This run uses the IHP SG13G2 PDK with a modified .lib file. The gates' delay, capacitance and power values were changed, so the results differ from those of the original IHP SG13G2. The other PDK files (.lef, .gds, wire RC) are unchanged.

===== src/rtl/axilite_arbiter_2to1_if.sv =====
// AXI4-Lite bundle shared by the two upstream masters and the downstream slave.
// AXI_ACLK/AXI_ARESETN travel with the bundle but the arbiter runs on its own clock/reset.
interface axilite_int #(
  parameter int C_AXI_DATA_WIDTH = 32,
  parameter int C_AXI_ADDR_WIDTH = 8
);
  logic                          AXI_ACLK;
  logic                          AXI_ARESETN;
  logic [C_AXI_ADDR_WIDTH-1:0]   AWADDR;
  logic [2:0]                    AWPROT;
  logic                          AWVALID;
  logic                          AWREADY;
  logic [C_AXI_DATA_WIDTH-1:0]   WDATA;
  logic [C_AXI_DATA_WIDTH/8-1:0] WSTRB;
  logic                          WVALID;
  logic                          WREADY;
  logic [1:0]                    BRESP;
  logic                          BVALID;
  logic                          BREADY;
  logic [C_AXI_ADDR_WIDTH-1:0]   ARADDR;
  logic [2:0]                    ARPROT;
  logic                          ARVALID;
  logic                          ARREADY;
  logic [C_AXI_DATA_WIDTH-1:0]   RDATA;
  logic [1:0]                    RRESP;
  logic                          RVALID;
  logic                          RREADY;

  modport master (
    output AWADDR, AWPROT, AWVALID, input AWREADY,
    output WDATA, WSTRB, WVALID, input WREADY,
    input BRESP, BVALID, output BREADY,
    output ARADDR, ARPROT, ARVALID, input ARREADY,
    input RDATA, RRESP, RVALID, output RREADY
  );

  modport slave (
    input AWADDR, AWPROT, AWVALID, output AWREADY,
    input WDATA, WSTRB, WVALID, output WREADY,
    output BRESP, BVALID, input BREADY,
    input ARADDR, ARPROT, ARVALID, output ARREADY,
    output RDATA, RRESP, RVALID, input RREADY
  );
endinterface


===== src/rtl/axilite_arbiter_2to1.sv =====
// Round-robin 2:1 AXI4-Lite arbiter; read and write channels each hold one outstanding
// transaction. Handshake rule: a transfer happens on a clock edge where VALID && READY.
module axilite_arbiter_2to1 #(
  parameter int C_AXI_DATA_WIDTH = 32,
  parameter int C_AXI_ADDR_WIDTH = 8
) (
  input  logic       AXI_ACLK,
  input  logic       AXI_ARESET,
  axilite_int.slave  s0,
  axilite_int.slave  s1,
  axilite_int.master m,
  output logic [1:0] rd_grant,
  output logic [1:0] wr_grant,
  output logic [1:0] rd_state_dbg,
  output logic [1:0] wr_state_dbg
);

  typedef enum logic [1:0] {R_IDLE = 2'd0, R_ADDR = 2'd1, R_DATA = 2'd2} rd_state_t;
  typedef enum logic [1:0] {W_IDLE = 2'd0, W_ADDR = 2'd1, W_RESP = 2'd2} wr_state_t;

  rd_state_t rd_state, rd_state_nxt;
  wr_state_t wr_state, wr_state_nxt;
  logic [1:0] rd_grant_nxt, wr_grant_nxt;
  logic rd_pri, rd_pri_nxt, wr_pri, wr_pri_nxt;
  logic aw_done, aw_done_nxt, w_done, w_done_nxt;

  logic [C_AXI_ADDR_WIDTH-1:0]   ar_addr_sel, aw_addr_sel;
  logic [C_AXI_DATA_WIDTH-1:0]   w_data_sel;
  logic [C_AXI_DATA_WIDTH/8-1:0] w_strb_sel;
  logic ar_valid, r_ready, aw_valid, w_valid, b_ready;

  // pri=0 favours s0 under contention; a lone requester always wins
  function automatic logic [1:0] pick(input logic req0, input logic req1, input logic pri);
    if (req0 && (!req1 || !pri)) return 2'b01;
    else if (req1)               return 2'b10;
    else                         return 2'b00;
  endfunction

  assign rd_state_dbg = rd_state;
  assign wr_state_dbg = wr_state;

  assign ar_addr_sel = rd_grant[1] ? s1.ARADDR : s0.ARADDR;
  assign aw_addr_sel = wr_grant[1] ? s1.AWADDR : s0.AWADDR;
  assign w_data_sel  = wr_grant[1] ? s1.WDATA  : s0.WDATA;
  assign w_strb_sel  = wr_grant[1] ? s1.WSTRB  : s0.WSTRB;

  always_ff @(posedge AXI_ACLK or posedge AXI_ARESET) begin
    if (AXI_ARESET) begin
      rd_state <= R_IDLE;
      rd_grant <= 2'b00;
      rd_pri   <= 1'b0;
      wr_state <= W_IDLE;
      wr_grant <= 2'b00;
      wr_pri   <= 1'b0;
      aw_done  <= 1'b0;
      w_done   <= 1'b0;
    end else begin
      rd_state <= rd_state_nxt;
      rd_grant <= rd_grant_nxt;
      rd_pri   <= rd_pri_nxt;
      wr_state <= wr_state_nxt;
      wr_grant <= wr_grant_nxt;
      wr_pri   <= wr_pri_nxt;
      aw_done  <= aw_done_nxt;
      w_done   <= w_done_nxt;
    end
  end

  always_comb begin
    rd_state_nxt = rd_state;
    rd_grant_nxt = rd_grant;
    rd_pri_nxt   = rd_pri;
    ar_valid     = 1'b0;
    r_ready      = 1'b0;
    m.ARADDR     = ar_addr_sel;
    m.ARPROT     = rd_grant[1] ? s1.ARPROT : s0.ARPROT;
    m.ARVALID    = 1'b0;
    m.RREADY     = 1'b0;
    s0.ARREADY   = 1'b0;
    s1.ARREADY   = 1'b0;
    s0.RVALID    = 1'b0;
    s1.RVALID    = 1'b0;
    s0.RDATA     = m.RDATA;
    s1.RDATA     = m.RDATA;
    s0.RRESP     = m.RRESP;
    s1.RRESP     = m.RRESP;
    case (rd_state)
      R_IDLE: begin
        if (s0.ARVALID || s1.ARVALID) begin
          rd_grant_nxt = pick(s0.ARVALID, s1.ARVALID, rd_pri);
          rd_state_nxt = R_ADDR;
        end
      end
      R_ADDR: begin
        ar_valid   = rd_grant[1] ? s1.ARVALID : s0.ARVALID;
        m.ARVALID  = ar_valid;
        s0.ARREADY = rd_grant[0] && m.ARREADY;
        s1.ARREADY = rd_grant[1] && m.ARREADY;
        if (ar_valid && m.ARREADY) rd_state_nxt = R_DATA;
      end
      R_DATA: begin
        r_ready   = rd_grant[1] ? s1.RREADY : s0.RREADY;
        m.RREADY  = r_ready;
        s0.RVALID = rd_grant[0] && m.RVALID;
        s1.RVALID = rd_grant[1] && m.RVALID;
        if (m.RVALID && r_ready) begin
          rd_state_nxt = R_IDLE;
          rd_grant_nxt = 2'b00;
          rd_pri_nxt   = rd_grant[0];
        end
      end
      default: rd_state_nxt = R_IDLE;
    endcase
  end

  always_comb begin
    wr_state_nxt = wr_state;
    wr_grant_nxt = wr_grant;
    wr_pri_nxt   = wr_pri;
    aw_done_nxt  = aw_done;
    w_done_nxt   = w_done;
    aw_valid     = 1'b0;
    w_valid      = 1'b0;
    b_ready      = 1'b0;
    m.AWADDR     = aw_addr_sel;
    m.AWPROT     = wr_grant[1] ? s1.AWPROT : s0.AWPROT;
    m.AWVALID    = 1'b0;
    m.WDATA      = w_data_sel;
    m.WSTRB      = w_strb_sel;
    m.WVALID     = 1'b0;
    m.BREADY     = 1'b0;
    s0.AWREADY   = 1'b0;
    s1.AWREADY   = 1'b0;
    s0.WREADY    = 1'b0;
    s1.WREADY    = 1'b0;
    s0.BVALID    = 1'b0;
    s1.BVALID    = 1'b0;
    s0.BRESP     = m.BRESP;
    s1.BRESP     = m.BRESP;
    case (wr_state)
      W_IDLE: begin
        if (s0.AWVALID || s0.WVALID || s1.AWVALID || s1.WVALID) begin
          wr_grant_nxt = pick(s0.AWVALID || s0.WVALID, s1.AWVALID || s1.WVALID, wr_pri);
          wr_state_nxt = W_ADDR;
        end
      end
      W_ADDR: begin
        // each channel is masked off once its own handshake has been taken
        aw_valid   = !aw_done && (wr_grant[1] ? s1.AWVALID : s0.AWVALID);
        w_valid    = !w_done  && (wr_grant[1] ? s1.WVALID  : s0.WVALID);
        m.AWVALID  = aw_valid;
        m.WVALID   = w_valid;
        s0.AWREADY = wr_grant[0] && !aw_done && m.AWREADY;
        s1.AWREADY = wr_grant[1] && !aw_done && m.AWREADY;
        s0.WREADY  = wr_grant[0] && !w_done && m.WREADY;
        s1.WREADY  = wr_grant[1] && !w_done && m.WREADY;
        aw_done_nxt = aw_done || (aw_valid && m.AWREADY);
        w_done_nxt  = w_done  || (w_valid && m.WREADY);
        if (aw_done_nxt && w_done_nxt) wr_state_nxt = W_RESP;
      end
      W_RESP: begin
        b_ready   = wr_grant[1] ? s1.BREADY : s0.BREADY;
        m.BREADY  = b_ready;
        s0.BVALID = wr_grant[0] && m.BVALID;
        s1.BVALID = wr_grant[1] && m.BVALID;
        if (m.BVALID && b_ready) begin
          wr_state_nxt = W_IDLE;
          wr_grant_nxt = 2'b00;
          wr_pri_nxt   = wr_grant[0];
          aw_done_nxt  = 1'b0;
          w_done_nxt   = 1'b0;
        end
      end
      default: wr_state_nxt = W_IDLE;
    endcase
  end

endmodule


===== src/flat_wrapper.sv =====
// flat-port wrapper written by rule: the top's interface ports become plain ports
module axilite_arbiter_2to1_flat 
#(
  parameter int C_AXI_DATA_WIDTH = 32,
  parameter int C_AXI_ADDR_WIDTH = 8
)
  (AXI_ACLK, AXI_ARESET, rd_grant, wr_grant, rd_state_dbg, wr_state_dbg, s0_AWADDR, s0_AWPROT, s0_AWVALID, s0_AWREADY, s0_WDATA, s0_WSTRB, s0_WVALID, s0_WREADY, s0_BRESP, s0_BVALID, s0_BREADY, s0_ARADDR, s0_ARPROT, s0_ARVALID, s0_ARREADY, s0_RDATA, s0_RRESP, s0_RVALID, s0_RREADY, s1_AWADDR, s1_AWPROT, s1_AWVALID, s1_AWREADY, s1_WDATA, s1_WSTRB, s1_WVALID, s1_WREADY, s1_BRESP, s1_BVALID, s1_BREADY, s1_ARADDR, s1_ARPROT, s1_ARVALID, s1_ARREADY, s1_RDATA, s1_RRESP, s1_RVALID, s1_RREADY, m_AWADDR, m_AWPROT, m_AWVALID, m_AWREADY, m_WDATA, m_WSTRB, m_WVALID, m_WREADY, m_BRESP, m_BVALID, m_BREADY, m_ARADDR, m_ARPROT, m_ARVALID, m_ARREADY, m_RDATA, m_RRESP, m_RVALID, m_RREADY);
  axilite_int #(.C_AXI_DATA_WIDTH(C_AXI_DATA_WIDTH), .C_AXI_ADDR_WIDTH(C_AXI_ADDR_WIDTH)) s0_i ();
  axilite_int #(.C_AXI_DATA_WIDTH(C_AXI_DATA_WIDTH), .C_AXI_ADDR_WIDTH(C_AXI_ADDR_WIDTH)) s1_i ();
  axilite_int #(.C_AXI_DATA_WIDTH(C_AXI_DATA_WIDTH), .C_AXI_ADDR_WIDTH(C_AXI_ADDR_WIDTH)) m_i ();
  input  logic AXI_ACLK;
  input  logic AXI_ARESET;
  output logic [1:0] rd_grant;
  output logic [1:0] wr_grant;
  output logic [1:0] rd_state_dbg;
  output logic [1:0] wr_state_dbg;
  input wire logic [$bits(s0_i.AWADDR)-1:0] s0_AWADDR;
  input wire logic [$bits(s0_i.AWPROT)-1:0] s0_AWPROT;
  input wire logic [$bits(s0_i.AWVALID)-1:0] s0_AWVALID;
  output wire logic [$bits(s0_i.AWREADY)-1:0] s0_AWREADY;
  input wire logic [$bits(s0_i.WDATA)-1:0] s0_WDATA;
  input wire logic [$bits(s0_i.WSTRB)-1:0] s0_WSTRB;
  input wire logic [$bits(s0_i.WVALID)-1:0] s0_WVALID;
  output wire logic [$bits(s0_i.WREADY)-1:0] s0_WREADY;
  output wire logic [$bits(s0_i.BRESP)-1:0] s0_BRESP;
  output wire logic [$bits(s0_i.BVALID)-1:0] s0_BVALID;
  input wire logic [$bits(s0_i.BREADY)-1:0] s0_BREADY;
  input wire logic [$bits(s0_i.ARADDR)-1:0] s0_ARADDR;
  input wire logic [$bits(s0_i.ARPROT)-1:0] s0_ARPROT;
  input wire logic [$bits(s0_i.ARVALID)-1:0] s0_ARVALID;
  output wire logic [$bits(s0_i.ARREADY)-1:0] s0_ARREADY;
  output wire logic [$bits(s0_i.RDATA)-1:0] s0_RDATA;
  output wire logic [$bits(s0_i.RRESP)-1:0] s0_RRESP;
  output wire logic [$bits(s0_i.RVALID)-1:0] s0_RVALID;
  input wire logic [$bits(s0_i.RREADY)-1:0] s0_RREADY;
  input wire logic [$bits(s1_i.AWADDR)-1:0] s1_AWADDR;
  input wire logic [$bits(s1_i.AWPROT)-1:0] s1_AWPROT;
  input wire logic [$bits(s1_i.AWVALID)-1:0] s1_AWVALID;
  output wire logic [$bits(s1_i.AWREADY)-1:0] s1_AWREADY;
  input wire logic [$bits(s1_i.WDATA)-1:0] s1_WDATA;
  input wire logic [$bits(s1_i.WSTRB)-1:0] s1_WSTRB;
  input wire logic [$bits(s1_i.WVALID)-1:0] s1_WVALID;
  output wire logic [$bits(s1_i.WREADY)-1:0] s1_WREADY;
  output wire logic [$bits(s1_i.BRESP)-1:0] s1_BRESP;
  output wire logic [$bits(s1_i.BVALID)-1:0] s1_BVALID;
  input wire logic [$bits(s1_i.BREADY)-1:0] s1_BREADY;
  input wire logic [$bits(s1_i.ARADDR)-1:0] s1_ARADDR;
  input wire logic [$bits(s1_i.ARPROT)-1:0] s1_ARPROT;
  input wire logic [$bits(s1_i.ARVALID)-1:0] s1_ARVALID;
  output wire logic [$bits(s1_i.ARREADY)-1:0] s1_ARREADY;
  output wire logic [$bits(s1_i.RDATA)-1:0] s1_RDATA;
  output wire logic [$bits(s1_i.RRESP)-1:0] s1_RRESP;
  output wire logic [$bits(s1_i.RVALID)-1:0] s1_RVALID;
  input wire logic [$bits(s1_i.RREADY)-1:0] s1_RREADY;
  output wire logic [$bits(m_i.AWADDR)-1:0] m_AWADDR;
  output wire logic [$bits(m_i.AWPROT)-1:0] m_AWPROT;
  output wire logic [$bits(m_i.AWVALID)-1:0] m_AWVALID;
  input wire logic [$bits(m_i.AWREADY)-1:0] m_AWREADY;
  output wire logic [$bits(m_i.WDATA)-1:0] m_WDATA;
  output wire logic [$bits(m_i.WSTRB)-1:0] m_WSTRB;
  output wire logic [$bits(m_i.WVALID)-1:0] m_WVALID;
  input wire logic [$bits(m_i.WREADY)-1:0] m_WREADY;
  input wire logic [$bits(m_i.BRESP)-1:0] m_BRESP;
  input wire logic [$bits(m_i.BVALID)-1:0] m_BVALID;
  output wire logic [$bits(m_i.BREADY)-1:0] m_BREADY;
  output wire logic [$bits(m_i.ARADDR)-1:0] m_ARADDR;
  output wire logic [$bits(m_i.ARPROT)-1:0] m_ARPROT;
  output wire logic [$bits(m_i.ARVALID)-1:0] m_ARVALID;
  input wire logic [$bits(m_i.ARREADY)-1:0] m_ARREADY;
  input wire logic [$bits(m_i.RDATA)-1:0] m_RDATA;
  input wire logic [$bits(m_i.RRESP)-1:0] m_RRESP;
  input wire logic [$bits(m_i.RVALID)-1:0] m_RVALID;
  output wire logic [$bits(m_i.RREADY)-1:0] m_RREADY;
  assign s0_i.AWADDR = s0_AWADDR;
  assign s0_i.AWPROT = s0_AWPROT;
  assign s0_i.AWVALID = s0_AWVALID;
  assign s0_AWREADY = s0_i.AWREADY;
  assign s0_i.WDATA = s0_WDATA;
  assign s0_i.WSTRB = s0_WSTRB;
  assign s0_i.WVALID = s0_WVALID;
  assign s0_WREADY = s0_i.WREADY;
  assign s0_BRESP = s0_i.BRESP;
  assign s0_BVALID = s0_i.BVALID;
  assign s0_i.BREADY = s0_BREADY;
  assign s0_i.ARADDR = s0_ARADDR;
  assign s0_i.ARPROT = s0_ARPROT;
  assign s0_i.ARVALID = s0_ARVALID;
  assign s0_ARREADY = s0_i.ARREADY;
  assign s0_RDATA = s0_i.RDATA;
  assign s0_RRESP = s0_i.RRESP;
  assign s0_RVALID = s0_i.RVALID;
  assign s0_i.RREADY = s0_RREADY;
  assign s1_i.AWADDR = s1_AWADDR;
  assign s1_i.AWPROT = s1_AWPROT;
  assign s1_i.AWVALID = s1_AWVALID;
  assign s1_AWREADY = s1_i.AWREADY;
  assign s1_i.WDATA = s1_WDATA;
  assign s1_i.WSTRB = s1_WSTRB;
  assign s1_i.WVALID = s1_WVALID;
  assign s1_WREADY = s1_i.WREADY;
  assign s1_BRESP = s1_i.BRESP;
  assign s1_BVALID = s1_i.BVALID;
  assign s1_i.BREADY = s1_BREADY;
  assign s1_i.ARADDR = s1_ARADDR;
  assign s1_i.ARPROT = s1_ARPROT;
  assign s1_i.ARVALID = s1_ARVALID;
  assign s1_ARREADY = s1_i.ARREADY;
  assign s1_RDATA = s1_i.RDATA;
  assign s1_RRESP = s1_i.RRESP;
  assign s1_RVALID = s1_i.RVALID;
  assign s1_i.RREADY = s1_RREADY;
  assign m_AWADDR = m_i.AWADDR;
  assign m_AWPROT = m_i.AWPROT;
  assign m_AWVALID = m_i.AWVALID;
  assign m_i.AWREADY = m_AWREADY;
  assign m_WDATA = m_i.WDATA;
  assign m_WSTRB = m_i.WSTRB;
  assign m_WVALID = m_i.WVALID;
  assign m_i.WREADY = m_WREADY;
  assign m_i.BRESP = m_BRESP;
  assign m_i.BVALID = m_BVALID;
  assign m_BREADY = m_i.BREADY;
  assign m_ARADDR = m_i.ARADDR;
  assign m_ARPROT = m_i.ARPROT;
  assign m_ARVALID = m_i.ARVALID;
  assign m_i.ARREADY = m_ARREADY;
  assign m_i.RDATA = m_RDATA;
  assign m_i.RRESP = m_RRESP;
  assign m_i.RVALID = m_RVALID;
  assign m_RREADY = m_i.RREADY;
  axilite_arbiter_2to1 #(.C_AXI_DATA_WIDTH(C_AXI_DATA_WIDTH), .C_AXI_ADDR_WIDTH(C_AXI_ADDR_WIDTH)) u_core (.AXI_ACLK(AXI_ACLK), .AXI_ARESET(AXI_ARESET), .s0(s0_i), .s1(s1_i), .m(m_i), .rd_grant(rd_grant), .wr_grant(wr_grant), .rd_state_dbg(rd_state_dbg), .wr_state_dbg(wr_state_dbg));
endmodule

===== config.mk =====
export PLATFORM = ihp-sg13g2
export DESIGN_NAME = axilite_arbiter_2to1_flat
export DESIGN_NICKNAME = d
export VERILOG_FILES = /design/src/rtl/axilite_arbiter_2to1_if.sv /design/src/rtl/axilite_arbiter_2to1.sv /design/src/flat_wrapper.sv
export SDC_FILE = /design/constraint.sdc
export NUM_CORES = 1
export LEC_CHECK = 0
export BUFFER_PORTS_ARGS = -buffer_cell sg13g2_buf_2
export CAP_MARGIN = 20
export CORE_ASPECT_RATIO = 2
export CORE_MARGIN = 20
export CORE_UTILIZATION = 31
export CTS_BUF_LIST = sg13g2_buf_8
export DETAILED_ROUTE_END_ITERATION = 10
export LIB_FILES = /design/modified/sg13g2_stdcell_typ_1p20V_25C.lib
export PLACE_DENSITY_LB_ADDON = 0.3
export SLEW_MARGIN = 20
export SYNTH_ARGS = -nofsm -noshare
export SYNTH_HDL_FRONTEND = slang
export SYNTH_SLANG_ARGS = --single-unit
export TNS_END_PERCENT = 100

===== constraint.sdc =====
create_clock -name AXI_ACLK -period 1.1 [get_ports AXI_ACLK]
set_clock_uncertainty 0.1 [all_clocks]
set_input_delay 0 -clock AXI_ACLK [delete_from_list [all_inputs] [get_ports AXI_ACLK]]
set_output_delay 0 -clock AXI_ACLK [all_outputs]
set_load 0.05 [all_outputs]

===== ihp-sg13g2_excerpts/config.mk =====
# From ihp-sg13g2/config.mk (excerpt)
# A value set with ?= is a default, which the design's own settings replace.
export DONT_USE_CELLS += \
sg13g2_lgcp_1 \
sg13g2_sighold \
sg13g2_slgcp_1 \
sg13g2_dfrbp_2
export IO_PLACER_V ?= Metal2
export IO_PLACER_H ?= Metal3
export CORE_MARGIN ?= 17.5
export PLACE_DENSITY ?= 0.65
export MIN_ROUTING_LAYER    ?= Metal2
export MAX_ROUTING_LAYER    ?= Metal5

===== ihp-sg13g2_excerpts/tech.lef =====
# From ihp-sg13g2/lef/sg13g2_tech.lef (excerpt)
LAYER Metal2
  TYPE ROUTING ;
  DIRECTION VERTICAL ;
  PITCH 0.48 ;
  WIDTH 0.20 ;
END Metal2
LAYER Metal3
  TYPE ROUTING ;
  DIRECTION HORIZONTAL ;
  PITCH 0.42 ;
  WIDTH 0.20 ;
END Metal3
LAYER Metal4
  TYPE ROUTING ;
  DIRECTION VERTICAL ;
  PITCH 0.48 ;
  WIDTH 0.20 ;
END Metal4
LAYER Metal5
  TYPE ROUTING ;
  DIRECTION HORIZONTAL ;
  PITCH 0.42 ;
  WIDTH 0.20 ;
END Metal5
# From ihp-sg13g2/lef/sg13g2_stdcell.lef (excerpt)
SITE CoreSite
  CLASS CORE ;
  SIZE 0.48 BY 3.78 ;
END CoreSite

===== ihp-sg13g2_excerpts/setRC.tcl =====
# From ihp-sg13g2/setRC.tcl (excerpt)
# Resistance in kohm and capacitance in pF, per um of wire. Final timing uses extracted values instead.
set_layer_rc -layer Metal2 -resistance 2.53519E-03 -capacitance 1.69121E-04
set_layer_rc -layer Metal3 -resistance 1.54329E-03 -capacitance 1.82832E-04
set_layer_rc -layer Metal4 -resistance 6.31424E-04 -capacitance 1.66454E-04
set_layer_rc -layer Metal5 -resistance 6.84051E-04 -capacitance 8.57431E-05
set_wire_rc -signal -resistance 2.07259E-03 -capacitance 1.73072E-04
set_wire_rc -clock -resistance 2.48603E-03 -capacitance 1.44812E-04

===== ihp-sg13g2_excerpts/modified/cells.lib =====
/* Modified .lib (not the original IHP SG13G2 values) */
/* Excerpt of the modified library that the flow read. Cells: for some kinds of gate, the type with
   the most total area after synthesis (run 1). Some cells of the worst setup path after layout (run
   1) are included. Delay tables are given for some arcs of that path, cut to the rows and columns
   near its slews and loads. Of an arc's conditions, only those that set its delay on the path are
   kept. The other tables are samples, cut to their first index points. Everything else is left out.
   */
/* /design/modified/sg13g2_stdcell_typ_1p20V_25C.lib (modified) */
library (sg13g2_stdcell_typ_1p20V_25C) {
  delay_model : table_lookup;
  capacitive_load_unit (1,pf);
  leakage_power_unit : "1pW";
  time_unit : "1ns";
  voltage_unit : "1V";
  nom_voltage : 1.2;
  power_lut_template (POWER_7x7ds1) {
    variable_1 : input_transition_time;
    variable_2 : total_output_net_capacitance;
  }
  lu_table_template (TIMING_DELAY_7x7ds1) {
    variable_1 : input_net_transition;
    variable_2 : total_output_net_capacitance;
  }
  power_lut_template (passive_POWER_7x1ds1) {
    variable_1 : input_transition_time;
  }
  cell (sg13g2_a21oi_1) {
    area : 9.072;
    cell_leakage_power : 120.201;
    pin (Y) {
      direction : "output";
      function : "!((A1*A2)+B1)";
      max_capacitance : 0.3;
      timing () {
        related_pin : "A1";
        timing_sense : negative_unate;
        timing_type : combinational;
        cell_rise (TIMING_DELAY_7x7ds1) {
          index_1 ("0.0186, 0.0966");
          index_2 ("0.001, 0.0234");
          values ( \
            "0.0281461, 0.107222", \
            "0.0435887, 0.126697" \
          );
        }
      }
    }
    pin (A1) {
      direction : "input";
      capacitance : 0.00367698;
    }
    pin (A2) {
      direction : "input";
      capacitance : 0.00372038;
    }
    pin (B1) {
      direction : "input";
      capacitance : 0.00351151;
    }
  }
  cell (sg13g2_and2_1) {
    area : 9.072;
    cell_leakage_power : 92.1987;
    pin (X) {
      direction : "output";
      function : "(A*B)";
      max_capacitance : 0.3;
      timing () {
        related_pin : "A";
        timing_sense : positive_unate;
        timing_type : combinational;
        cell_rise (TIMING_DELAY_7x7ds1) {
          index_1 ("0.0186, 0.0966, 0.174");
          index_2 ("0.001, 0.0234, 0.039");
          values ( \
            "0.051712, 0.105364, 0.139452", \
            "0.07682, 0.131231, 0.16526", \
            "0.0932966, 0.148352, 0.182557" \
          );
        }
      }
    }
    pin (A) {
      direction : "input";
      capacitance : 0.00249171;
    }
    pin (B) {
      direction : "input";
      capacitance : 0.0024854;
    }
  }
  cell (sg13g2_buf_1) {
    area : 7.2576;
    cell_leakage_power : 81.6346;
    pin (X) {
      direction : "output";
      function : "A";
      max_capacitance : 0.3;
      timing () {
        related_pin : "A";
        timing_sense : positive_unate;
        timing_type : combinational;
        cell_rise (TIMING_DELAY_7x7ds1) {
          index_1 ("0.0186, 0.0966, 0.174");
          index_2 ("0.0234, 0.039, 0.0648, 0.108");
          values ( \
            "0.0599638, 0.0826233, 0.120026, 0.182504", \
            "0.0775986, 0.100295, 0.137639, 0.200212", \
            "0.0888051, 0.111458, 0.148865, 0.211355" \
          );
        }
      }
      internal_power () {
        related_pin : "A";
        rise_power (POWER_7x7ds1) {
          index_1 ("0.0186, 0.0966");
          index_2 ("0.001, 0.0234");
          values ( \
            "0.00468582, 0.00502202", \
            "0.0044633, 0.00473887" \
          );
        }
      }
    }
    pin (A) {
      direction : "input";
      capacitance : 0.00199178;
    }
  }
  cell (sg13g2_buf_2) {
    area : 9.072;
    pin (X) {
      direction : "output";
      function : "A";
      max_capacitance : 0.6;
      timing () {
        related_pin : "A";
        timing_sense : positive_unate;
        timing_type : combinational;
        cell_fall (TIMING_DELAY_7x7ds1) {
          index_1 ("0.0186, 0.0966");
          index_2 ("0.0468, 0.078");
          values ( \
            "0.0637354, 0.0820071", \
            "0.0832775, 0.101593" \
          );
        }
      }
    }
    pin (A) {
      direction : "input";
      capacitance : 0.00230495;
    }
  }
  cell (sg13g2_dfrbpq_1) {
    area : 48.9888;
    cell_leakage_power : 280.784;
    pin (Q) {
      direction : "output";
      function : "IQ";
      max_capacitance : 0.3;
      timing () {
        related_pin : "CLK";
        timing_sense : non_unate;
        timing_type : rising_edge;
        cell_rise (TIMING_DELAY_7x7ds1) {
          index_1 ("0.0186, 0.0966");
          index_2 ("0.039, 0.0648");
          values ( \
            "0.166869, 0.212147", \
            "0.190974, 0.236027" \
          );
        }
      }
    }
    pin (CLK) {
      direction : "input";
      capacitance : 0.0034621;
      internal_power () {
        rise_power (passive_POWER_7x1ds1) {
          index_1 ("0.0186, 0.0966");
          values ( \
            "0.0104945, 0.0101275" \
          );
        }
      }
    }
    pin (D) {
      direction : "input";
      capacitance : 0.00177452;
    }
    pin (RESET_B) {
      direction : "input";
      capacitance : 0.00635832;
    }
    ff (IQ,IQN) {
      clear : "RESET_B'";
      clocked_on : "CLK";
      next_state : "D";
    }
  }
  cell (sg13g2_inv_1) {
    area : 5.4432;
    cell_leakage_power : 51.6626;
    pin (Y) {
      direction : "output";
      function : "!(A)";
      max_capacitance : 0.3;
      timing () {
        related_pin : "A";
        timing_sense : negative_unate;
        timing_type : combinational;
        cell_rise (TIMING_DELAY_7x7ds1) {
          index_1 ("0.0186, 0.0966");
          index_2 ("0.001, 0.0234, 0.039");
          values ( \
            "0.0191252, 0.0789541, 0.119167", \
            "0.0370451, 0.118462, 0.160278" \
          );
        }
      }
    }
    pin (A) {
      direction : "input";
      capacitance : 0.00329757;
    }
  }
  cell (sg13g2_mux2_1) {
    area : 18.144;
    cell_leakage_power : 172.437;
    pin (X) {
      direction : "output";
      function : "(!S*A0)+(S*A1)";
      max_capacitance : 0.3;
      timing () {
        related_pin : "S";
        timing_sense : negative_unate;
        timing_type : combinational;
        when : "(A0 * !A1)";
        cell_fall (TIMING_DELAY_7x7ds1) {
          index_1 ("0.0186, 0.0966, 0.174");
          index_2 ("0.001, 0.0234");
          values ( \
            "0.103955, 0.153513", \
            "0.128994, 0.178498", \
            "0.14495, 0.194365" \
          );
        }
      }
      internal_power () {
        related_pin : "S";
        rise_power (POWER_7x7ds1) {
          index_1 ("0.0186, 0.0966, 0.174");
          index_2 ("0.001, 0.0234");
          values ( \
            "0.0123444, 0.012862", \
            "0.0122202, 0.0127116", \
            "0.0121778, 0.0125728" \
          );
        }
      }
    }
    pin (A0) {
      direction : "input";
      capacitance : 0.00266933;
    }
    pin (A1) {
      direction : "input";
      capacitance : 0.00276923;
    }
    pin (S) {
      direction : "input";
      capacitance : 0.0048483;
    }
  }
  cell (sg13g2_nand2b_1) {
    area : 9.072;
    cell_leakage_power : 92.605;
    pin (Y) {
      direction : "output";
      function : "!(!A_N*B)";
      max_capacitance : 0.3;
      timing () {
        related_pin : "A_N";
        timing_sense : positive_unate;
        timing_type : combinational;
        cell_rise (TIMING_DELAY_7x7ds1) {
          index_1 ("0.0186, 0.0966");
          index_2 ("0.001, 0.0234");
          values ( \
            "0.0520899, 0.117563", \
            "0.0854411, 0.151485" \
          );
        }
      }
    }
    pin (A_N) {
      direction : "input";
      capacitance : 0.00206281;
    }
    pin (B) {
      direction : "input";
      capacitance : 0.00278334;
    }
  }
  cell (sg13g2_nor2_1) {
    area : 7.2576;
    cell_leakage_power : 72.9727;
    pin (Y) {
      direction : "output";
      function : "!(A+B)";
      max_capacitance : 0.3;
      timing () {
        related_pin : "A";
        timing_sense : negative_unate;
        timing_type : combinational;
        cell_rise (TIMING_DELAY_7x7ds1) {
          index_1 ("0.0186, 0.0966, 0.174");
          index_2 ("0.001, 0.0234, 0.039");
          values ( \
            "0.0343973, 0.141792, 0.215411", \
            "0.0538007, 0.167313, 0.241179", \
            "0.0643438, 0.189581, 0.264389" \
          );
        }
      }
    }
    pin (A) {
      direction : "input";
      capacitance : 0.00261498;
    }
    pin (B) {
      direction : "input";
      capacitance : 0.00251039;
    }
  }
  cell (sg13g2_o21ai_1) {
    area : 9.072;
    cell_leakage_power : 81.0496;
    pin (Y) {
      direction : "output";
      function : "!((A1+A2)*B1)";
      max_capacitance : 0.3;
      timing () {
        related_pin : "A1";
        timing_sense : negative_unate;
        timing_type : combinational;
        cell_rise (TIMING_DELAY_7x7ds1) {
          index_1 ("0.0186, 0.0966, 0.174");
          index_2 ("0.001, 0.0234, 0.039");
          values ( \
            "0.0501311, 0.16772, 0.248238", \
            "0.0715112, 0.192024, 0.272754", \
            "0.085413, 0.212824, 0.293849" \
          );
        }
      }
    }
    pin (A1) {
      direction : "input";
      capacitance : 0.00404586;
    }
    pin (A2) {
      direction : "input";
      capacitance : 0.00400872;
    }
    pin (B1) {
      direction : "input";
      capacitance : 0.00385156;
    }
  }
  cell (sg13g2_or2_1) {
    area : 9.072;
    cell_leakage_power : 128.682;
    pin (X) {
      direction : "output";
      function : "(A+B)";
      max_capacitance : 0.3;
      timing () {
        related_pin : "A";
        timing_sense : positive_unate;
        timing_type : combinational;
        cell_rise (TIMING_DELAY_7x7ds1) {
          index_1 ("0.0186, 0.0966, 0.174");
          index_2 ("0.001, 0.0234");
          values ( \
            "0.05073, 0.110107", \
            "0.0841774, 0.144025", \
            "0.105747, 0.166378" \
          );
        }
      }
    }
    pin (A) {
      direction : "input";
      capacitance : 0.00229594;
    }
    pin (B) {
      direction : "input";
      capacitance : 0.00213632;
    }
  }
}

(results with the modified .lib)
; ---- Cells and area after synthesis (run 1), for the excerpt's cell types
[synth_cells_by_type]
columns = cell_type, count, total_area_um2
row1 = mux2_1, 66, 1197.5
row2 = dfrbpq_1, 12, 587.9
row3 = buf_1, 78, 566.1
row4 = and2_1, 22, 199.6
row5 = a21oi_1, 7, 63.5
row6 = o21ai_1, 6, 54.4
row7 = nand2b_1, 5, 45.4
row8 = nor2_1, 5, 36.3
row9 = inv_1, 5, 27.2
row10 = buf_2, 1, 9.1
row11 = or2_1, 1, 9.1
row12 = other types (9), 20, 205.0
row13 = total, 228, 3001.0

; ---- Cell delays on the worst setup path of the routed design (run 1)
; Extracted parasitics: loads include the wires, and delays are computed at the effective capacitance, not at the whole load.
[layout_path_start]
path_type = reg2out
launch_clk_at_ns = 0.0623
[layout_path_arcs]
columns = cell_type, arc, edges, wire_delay_in_ns, input_slew_ns, load_cap_pF, cell_delay_ns, t_out_ns
row1 = dfrbpq_1, CLK to Q, rise to rise, 0.0000, 0.0144, 0.0398, 0.1667, 0.2290
row2 = buf_1, A to X, rise to rise, 0.0004, 0.1048, 0.0372, 0.0986, 0.3279
row3 = buf_1, A to X, rise to rise, 0.0004, 0.0817, 0.0291, 0.0822, 0.4106
row4 = buf_1, A to X, rise to rise, 0.0005, 0.0648, 0.0542, 0.1147, 0.5258
row5 = mux2_1, S to X, rise to fall, 0.0006, 0.1171, 0.0075, 0.1475, 0.6738
row6 = buf_2, A to X, fall to fall, 0.0001, 0.0346, 0.0546, 0.0718, 0.7458
[layout_capture]
arrival_ns = 0.7466
t_required_ns = 1.0000
path_slack_ns = 0.2534

(results with the modified .lib)
==> summary.txt, run 1 <==
Status
  • Status: completed

Synth
  • Synth unique cells: 20
  • Mapped Cells: 228
  • Mapped Nets: 397
  • Largest family of logic cells by synthesized area: multiplexers
  • Yosys top cell area share: 39.9%
  • Xor/xnor share of the synthesized area: 0%
  • Post-synth top area cell: mux2_1
  • Count leader, synth: buf_1
  • Simple-gate share of the synthesized area: 14.3%
  • Sequential share of the synthesized area: 19.6%
  • Synth Cell Area: 3000 µm²
  • Top post-synthesis cells by area: mux2_1 (40%), dfrbpq_1 (20%), buf_1 (19%), and2_1 (6.7%), a21oi_1 (2.1%)
  • Post-synthesis mux area share: 40.6%
  • Commonest cells post-synth: buf_1 (78), mux2_1 (66), and2_1 (22)
  • #FFs+latches synth: 12
  • Complex-gate fraction of the synthesized area: 4.71%
  • Mean Syn Cell Area: 13.2 µm²
  • Ys flop type: dfrbpq_1
  • Yosys warnings: 1

Timing
  • Final Hold Fails: 0
  • Worst-margin pin slew: 250 ps
  • Worst relative slew slack: 90.0%
  • RSZ-0062 raised after global routing: no
  • Fin. max-slew vios: 0
  • Minimum clock period: 847 ps
  • Pins over their fanout limit: 0
  • # setup viols final: 0
  • TNS Setup: 0 ps
  • Period utilization: 77.0%
  • Fmax: 1180 MHz
  • Final worst setup slack: 253 ps

Clock tree
  • CTS root buf: buf_8
  • CTS tree: built
  • Total setup buffers inserted after CTS: 0
  • Clk sinks: 12
  • TritonCTS Buffers: 3
  • PostCTS Resize Cnt: 0
  • Max clock buf depth: 2
  • Cts hold-fix bufs: 39
  • Clk Latency, worst-skew pair: 60 ps
  • H-tree Lvls: 1
  • Clk pin slew, worst setup/hold paths: 10 ps

Global routing
  • Pin count of the biggest net entering global routing: 9
  • Total track usage: 10.1%
  • Initial antenna violation count: 0
  • Vias in the first global route: 2,061
  • First-pass GRT wire length: 20.1 mm
  • Total global routing overflow: 0

Min path
  • WHS Endpoint: u_core.wr_state_dbg[1]$_DFFE_PP0P_
  • Worst hold path depth: 3
  • Hold Crit Start: m_BVALID
  • Tightest Hold Check Type: in2reg

Power
  • Worst VDD drop: 10.9 mV
  • Leak: 243 nW
  • Total power: 4.90 mW
  • Pwr dens: 955 nW/µm²

Route
  • Violation count after the first detailed-route iteration: 122
  • Post-DRT Antenna Nets: 0
  • WL Metal2: 7.74 mm
  • DR vias: 2,180
  • Total Wirelength: 15.3 mm
  • DR WL Metal3: 7.06 mm
  • Routed wire length per instance: 36.7 µm
  • Metal4 Wirelength: 466 µm
  • DRC: 0
  • First-pass iteration count of the detailed router: 4
  • Drt via density: 5.24

Critical path
  • Crit end category: output port
  • Worst reg2reg endpoint: u_core.rd_grant[0]$_DFFE_PP0P_
  • Crit-path cells: buf_1 -> buf_1 -> buf_1 -> mux2_1 -> buf_2
  • CP max stage delay: 170 ps
  • Startpoint types: register
  • WP buf/inv: 4
  • Crit path max-delay family: buffers and inverters
  • Reg2reg setup slack: 280 ps
  • Worst r2r src: u_core.rd_state_dbg[1]$_DFFE_PP0P_
  • Crit path DAT: 750 ps
  • Reg2Reg Depth: 4
  • CP most frequent cell: buf_1
  • Crit Path Max Fanout: 8
  • WP data required: 1000 ps
  • Kind of critical path: reg2out
  • Critical path's slowest cell: dfrbpq_1

Finish
  • Layout area overhead: 71.2%
  • Area of the multi-input gates: 1790 µm²
  • Ant diodes: 0
  • Fill cells: 523
  • Share of cells above drive strength 1: 52.4%
  • Final Non-Filler Cells: 416
  • Final net count: 587
  • Register area: 588 µm²

Floorplan
  • CORE AREA: 9410 µm²
  • Ports: 322
  • Starting Density: 31.9%
  • Number of cell rows: 36
  • Number of well taps: 0
  • Die Y: 179 µm
  • Die W: 110 µm
  • DIE AREA: 19,600 µm²

Placement
  • Hpwl dp: 11.1 mm
  • RD Place Congestion: 0.635
  • Cell Count Post-Placement: 374
  • PortBufs: 213
  • Post-Place Setup Slack: 288 ps

Flow run
  • Max-cap violations: 0
-- layout make-up --
class                      instances  area share [%]
timing repair buffer             265            51.9
sequential                        12            11.4
inverter                           5           0.530
multi-input combinational        131            34.8
clock buffer                       3            1.38
-- worst min-delay path, cell delays in order --
cell and delay [ps]:
buf_2 40, nand2_1 30, a21o_1 60
-- sequential cells by signal (all words and copies together), names as in the netlist --
signal	cells
u_core.rd_state_dbg	2
u_core.wr_state_dbg	2
u_core.rd_pri	1
u_core.aw_done	1
u_core.wr_pri	1
u_core.rd_grant	2
u_core.w_done	1
u_core.wr_grant	2
-- power by group --
part           internal [mW]  switching [mW]  total [mW]
Combinational           1.43            2.26        3.69
Sequential             0.819           0.127       0.947
Clock                  0.165           0.104       0.270
-- per-stage QoR --
stage	util, %	hold slack [ps]	instance area (µm²)
2_1_floorplan	-	-17.3	3000
4_1_cts	54.6	1.31	5140
5_1_grt	54.6	8.17	5140
3_3_place_gp	47.1	-99.7	4430
3_5_place_dp	47.1	-99.7	4430
6_report	54.6	2.92	5140
-- per-layer routing --
metal / up-vias / global-route usage, % / share of wire [%]
Metal5: - / 0 / 0
Metal4: 0 / 0.403 / 3.1
Metal3: 88 / 15.4 / 46
Metal2: 1012 / 26.0 / 51
Metal1: 1080 / - / -
-- worst max-delay path by stage --
stage / from / to / slack [ps] / depth (start not counted)
floorplan: u_core.wr_state_dbg[1]$_DFFE_PP0P_ / u_core.wr_grant[1]$_DFFE_PP0P_ / 210 / 4
global placement: u_core.rd_state_dbg[1]$_DFFE_PP0P_ / u_core.rd_grant[0]$_DFFE_PP0P_ / 310 / 4
detailed placement: u_core.rd_state_dbg[1]$_DFFE_PP0P_ / u_core.rd_grant[1]$_DFFE_PP0P_ / 290 / 4
CTS: u_core.wr_grant[1]$_DFFE_PP0P_ / m_WDATA[20] / 260 / 5
global route: u_core.wr_grant[1]$_DFFE_PP0P_ / m_WDATA[10] / 190 / 5
finish: u_core.wr_grant[1]$_DFFE_PP0P_ / m_AWADDR[7] / 250 / 5
-- cell families (layout without fill, tap and decap cells) --
group,Yosys count,count (layout)
muxes,67,67
DFF,12,12
and+or+nand+nor,49,49
buffers and inverters,85,273
AOI/OAI and AO/OA,15,15
-- cell usage in the layout, fill, tap and decap left out, types with 2 or more instances in the layout --
master,instances
buf_2,213
nand2b_1,5
a21oi_1,7
o21ai_1,6
nand3_1,2
buf_1,13
mux2_1,66
dfrbpq_1,12
nor2_1,5
nor2b_1,4
inv_1,5
buf_8,3
dlygate4sd3_1,39
and2_1,22
nor3_1,3
nand2_1,6
(Power assumes the default switching activity.)
==> inputs of run 2 (changes only) <==
Clock period 1.1 ns to 0.8 ns, I/O delays scaled along.
(results with the modified .lib)
==> run 2 against run 1 <==
  * Global-route usage shrank 0.30 points
  * Largest power group unchanged
  * Worst hold slack is essentially flat
  * Die area is the same
  * First-iteration DRC count shrank 26%
  * Count of clock-buffer cells in the layout is the same
==> summary.txt, run 2 (synthesis results as in run 1) <==
Clock tree
  • H-tree Lvls: 1
  • TritonCTS Buffers: 3
  • Clk Latency, worst-skew pair: 60 ps
  • Clk sinks: 12
  • CTS tree: built
  • Max clock buf depth: 2
  • Clk pin slew, worst setup/hold paths: 20 ps
  • CTS root buf: buf_8

Global routing
  • Initial antenna violation count: 0
  • Total global routing overflow: 0
  • First-pass GRT wire length: 19.9 mm
  • Most used routing layer: Metal2
  • Grt Metal3 use: 16.7%
  • Metal2 Usage GRT: 23.2%
  • Global Route Metal4 Usage: 0%
  • Vias in the first global route: 2,180
  • Pin count of the biggest net entering global routing: 9
  • Total track usage: 9.75%

Floorplan
  • CORE AREA: 9410 µm²
  • Number of cell rows: 36
  • Die W: 110 µm
  • Starting Density: 31.9%
  • Number of well taps: 0
  • Ports: 322
  • Die Y: 179 µm
  • DIE AREA: 19,600 µm²

Critical path
  • Critical Path Start: u_core.wr_grant[1]$_DFFE_PP0P_
  • Crit Path Max Fanout: 8
  • Crit path to: m_WSTRB[3]
  • Critical path's slowest cell: mux2_1
  • WP data required: 700 ps
  • CP max stage delay: 130 ps
  • Crit-path cells: buf_1 -> buf_1 -> buf_2 -> mux2_1 -> buf_2
  • Crit path max-delay family: buffers and inverters
  • Startpoint types: register
  • WP buf/inv: 4
  • Reg2reg setup slack: 80 ps
  • Number of cells on the critical path: 5
  • Worst r2r src: u_core.rd_state_dbg[1]$_DFFE_PP0P_
  • Crit path DAT: 650 ps
  • Kind of critical path: reg2out
  • Worst reg2reg endpoint: u_core.rd_grant[1]$_DFFE_PP0P_
  • Reg2Reg Depth: 4
  • Crit end category: output port

Timing
  • Minimum clock period: 754 ps
  • Fin. max-slew vios: 0
  • Worst-margin pin slew: 247 ps
  • Fmax: 1330 MHz
  • Final Hold Fails: 0
  • Pins over their fanout limit: 0
  • TNS Setup: 0 ps
  • Worst relative slew slack: 90.1%
  • Period utilization: 94.2%
  • # setup viols final: 0
  • RSZ-0062 raised after global routing: no

Route
  • DRC: 0
  • Drt via density: 5.18
  • Routed wire length per instance: 35.5 µm
  • WL Metal2: 7.44 mm
  • Post-DRT Antenna Nets: 0
  • First-pass iteration count of the detailed router: 4
  • Violation count after the first detailed-route iteration: 90
  • DR vias: 2,174
  • DR WL Metal3: 7.34 mm
  • Total Wirelength: 14.9 mm
  • Metal4 Wirelength: 151 µm

Power
  • Psw: 3.44 mW
  • Combinational share of power: 75.2%
  • Sequential cell fraction of total power: 19.1%
  • Pwr dens: 1310 nW/µm²
  • Sw frac: 50.5%
  • Internal power: 3.37 mW
  • Worst VDD drop: 10.5 mV
  • Leak: 241 nW
  • Clk pwr share: 5.7%

Finish
  • Share of cells above drive strength 1: 53.8%
  • Final instance area: 5190 µm²
  • Commonest non-fill, non-tap cell in the layout: buf_2
  • Ant diodes: 0
  • Layout area overhead: 73.0%
  • Core Util, Final: 55.2%
  • Final net count: 590
  • Commonest cells after routing, fill and taps aside: buf_2 (216), mux2_1 (66), dlygate4sd3_1 (40), and2_1 (22), buf_1 (11)

Placement
  • PortBufs: 213
  • Hpwl dp: 11.2 mm
  • RD Place Congestion: 0.639
  • Placed instance area: 4460 µm²

Status
  • Status: completed

Min path
  • Tightest Hold Check Type: in2reg

Flow run
  • Max-cap violations: 0
-- run 2: cell count changes in the layout (fill, tap and decap cells not counted), sizes merged --
cell,before,now
inv,5,6
buf,229,231
dlygate4sd3,39,40
-- run 2: worst register-to-register path, stage by stage, from the launching register on --
cell	delay, ps
dfrbpq_2	130
nor2b_1	90
nand3_1	100
nand2_1	100
mux2_1	130
-- run 2: power groups by stage --
stage	logic (mW)	registers (mW)	clock network, mW
floorplan	3.65	1.54	0
global placement	4.62	1.30	0
detailed placement	4.65	1.30	0
CTS	5.11	1.31	0.401
global route	5.36	1.33	0.422
finish	5.13	1.30	0.388
-- run 2: through the flow --
stage	hold slack, ps	std cells	setup slack, ps	power (mW)
floorplan	-17.3	228	-23.6	5.19
CTS	1.86	420	18.0	6.81
detailed placement	-99.7	376	82.3	5.96
global route	7.17	420	8.92	7.11
global placement	-99.7	376	99.1	5.92
finish	2.95	420	46.1	6.82
-- run 2: worst min path at each step --
stage | from | end | slack [ps] | cells after the start
after floorplan | m_BRESP[0] | s0_BRESP[0] | -20 | 1
after global placement | m_RRESP[1] | s1_RRESP[1] | -100 | 0
after detailed placement | m_RRESP[1] | s1_RRESP[1] | -100 | 0
after CTS | m_BVALID | u_core.wr_state_dbg[1]$_DFFE_PP0P_ | 2 | 3
after global routing | m_BVALID | u_core.wr_state_dbg[1]$_DFFE_PP0P_ | 7 | 3
final | m_ARREADY | u_core.rd_state_dbg[0]$_DFFE_PP0P_ | 3 | 3
-- run 2: timing repair --
| action | CTS | global route |
|---|---|---|
| hold buffers | 40 | 0 |
| endpoints found under the setup margin | 0 | 17 |
| setup buffers | 0 | 0 |
| hold endpoints to repair | 75 | 0 |
| resized for setup | 0 | 3 |
-- run 2: final cells by class --
cell class | instances | area [µm²]
fill | 519 | 4210
timing repair buffer | 268 | 2710
multi-input combinational | 131 | 1790
sequential | 12 | 595
clock buffer | 3 | 70.8
inverter | 5 | 27.2
clock inverter | 1 | 5.44
-- run 2: routing by layer --
layer	share of wire, %	up-vias
Metal4	1.0	0
Metal5	0	-
Metal3	49	36
Metal2	50	1052
Metal1	-	1086
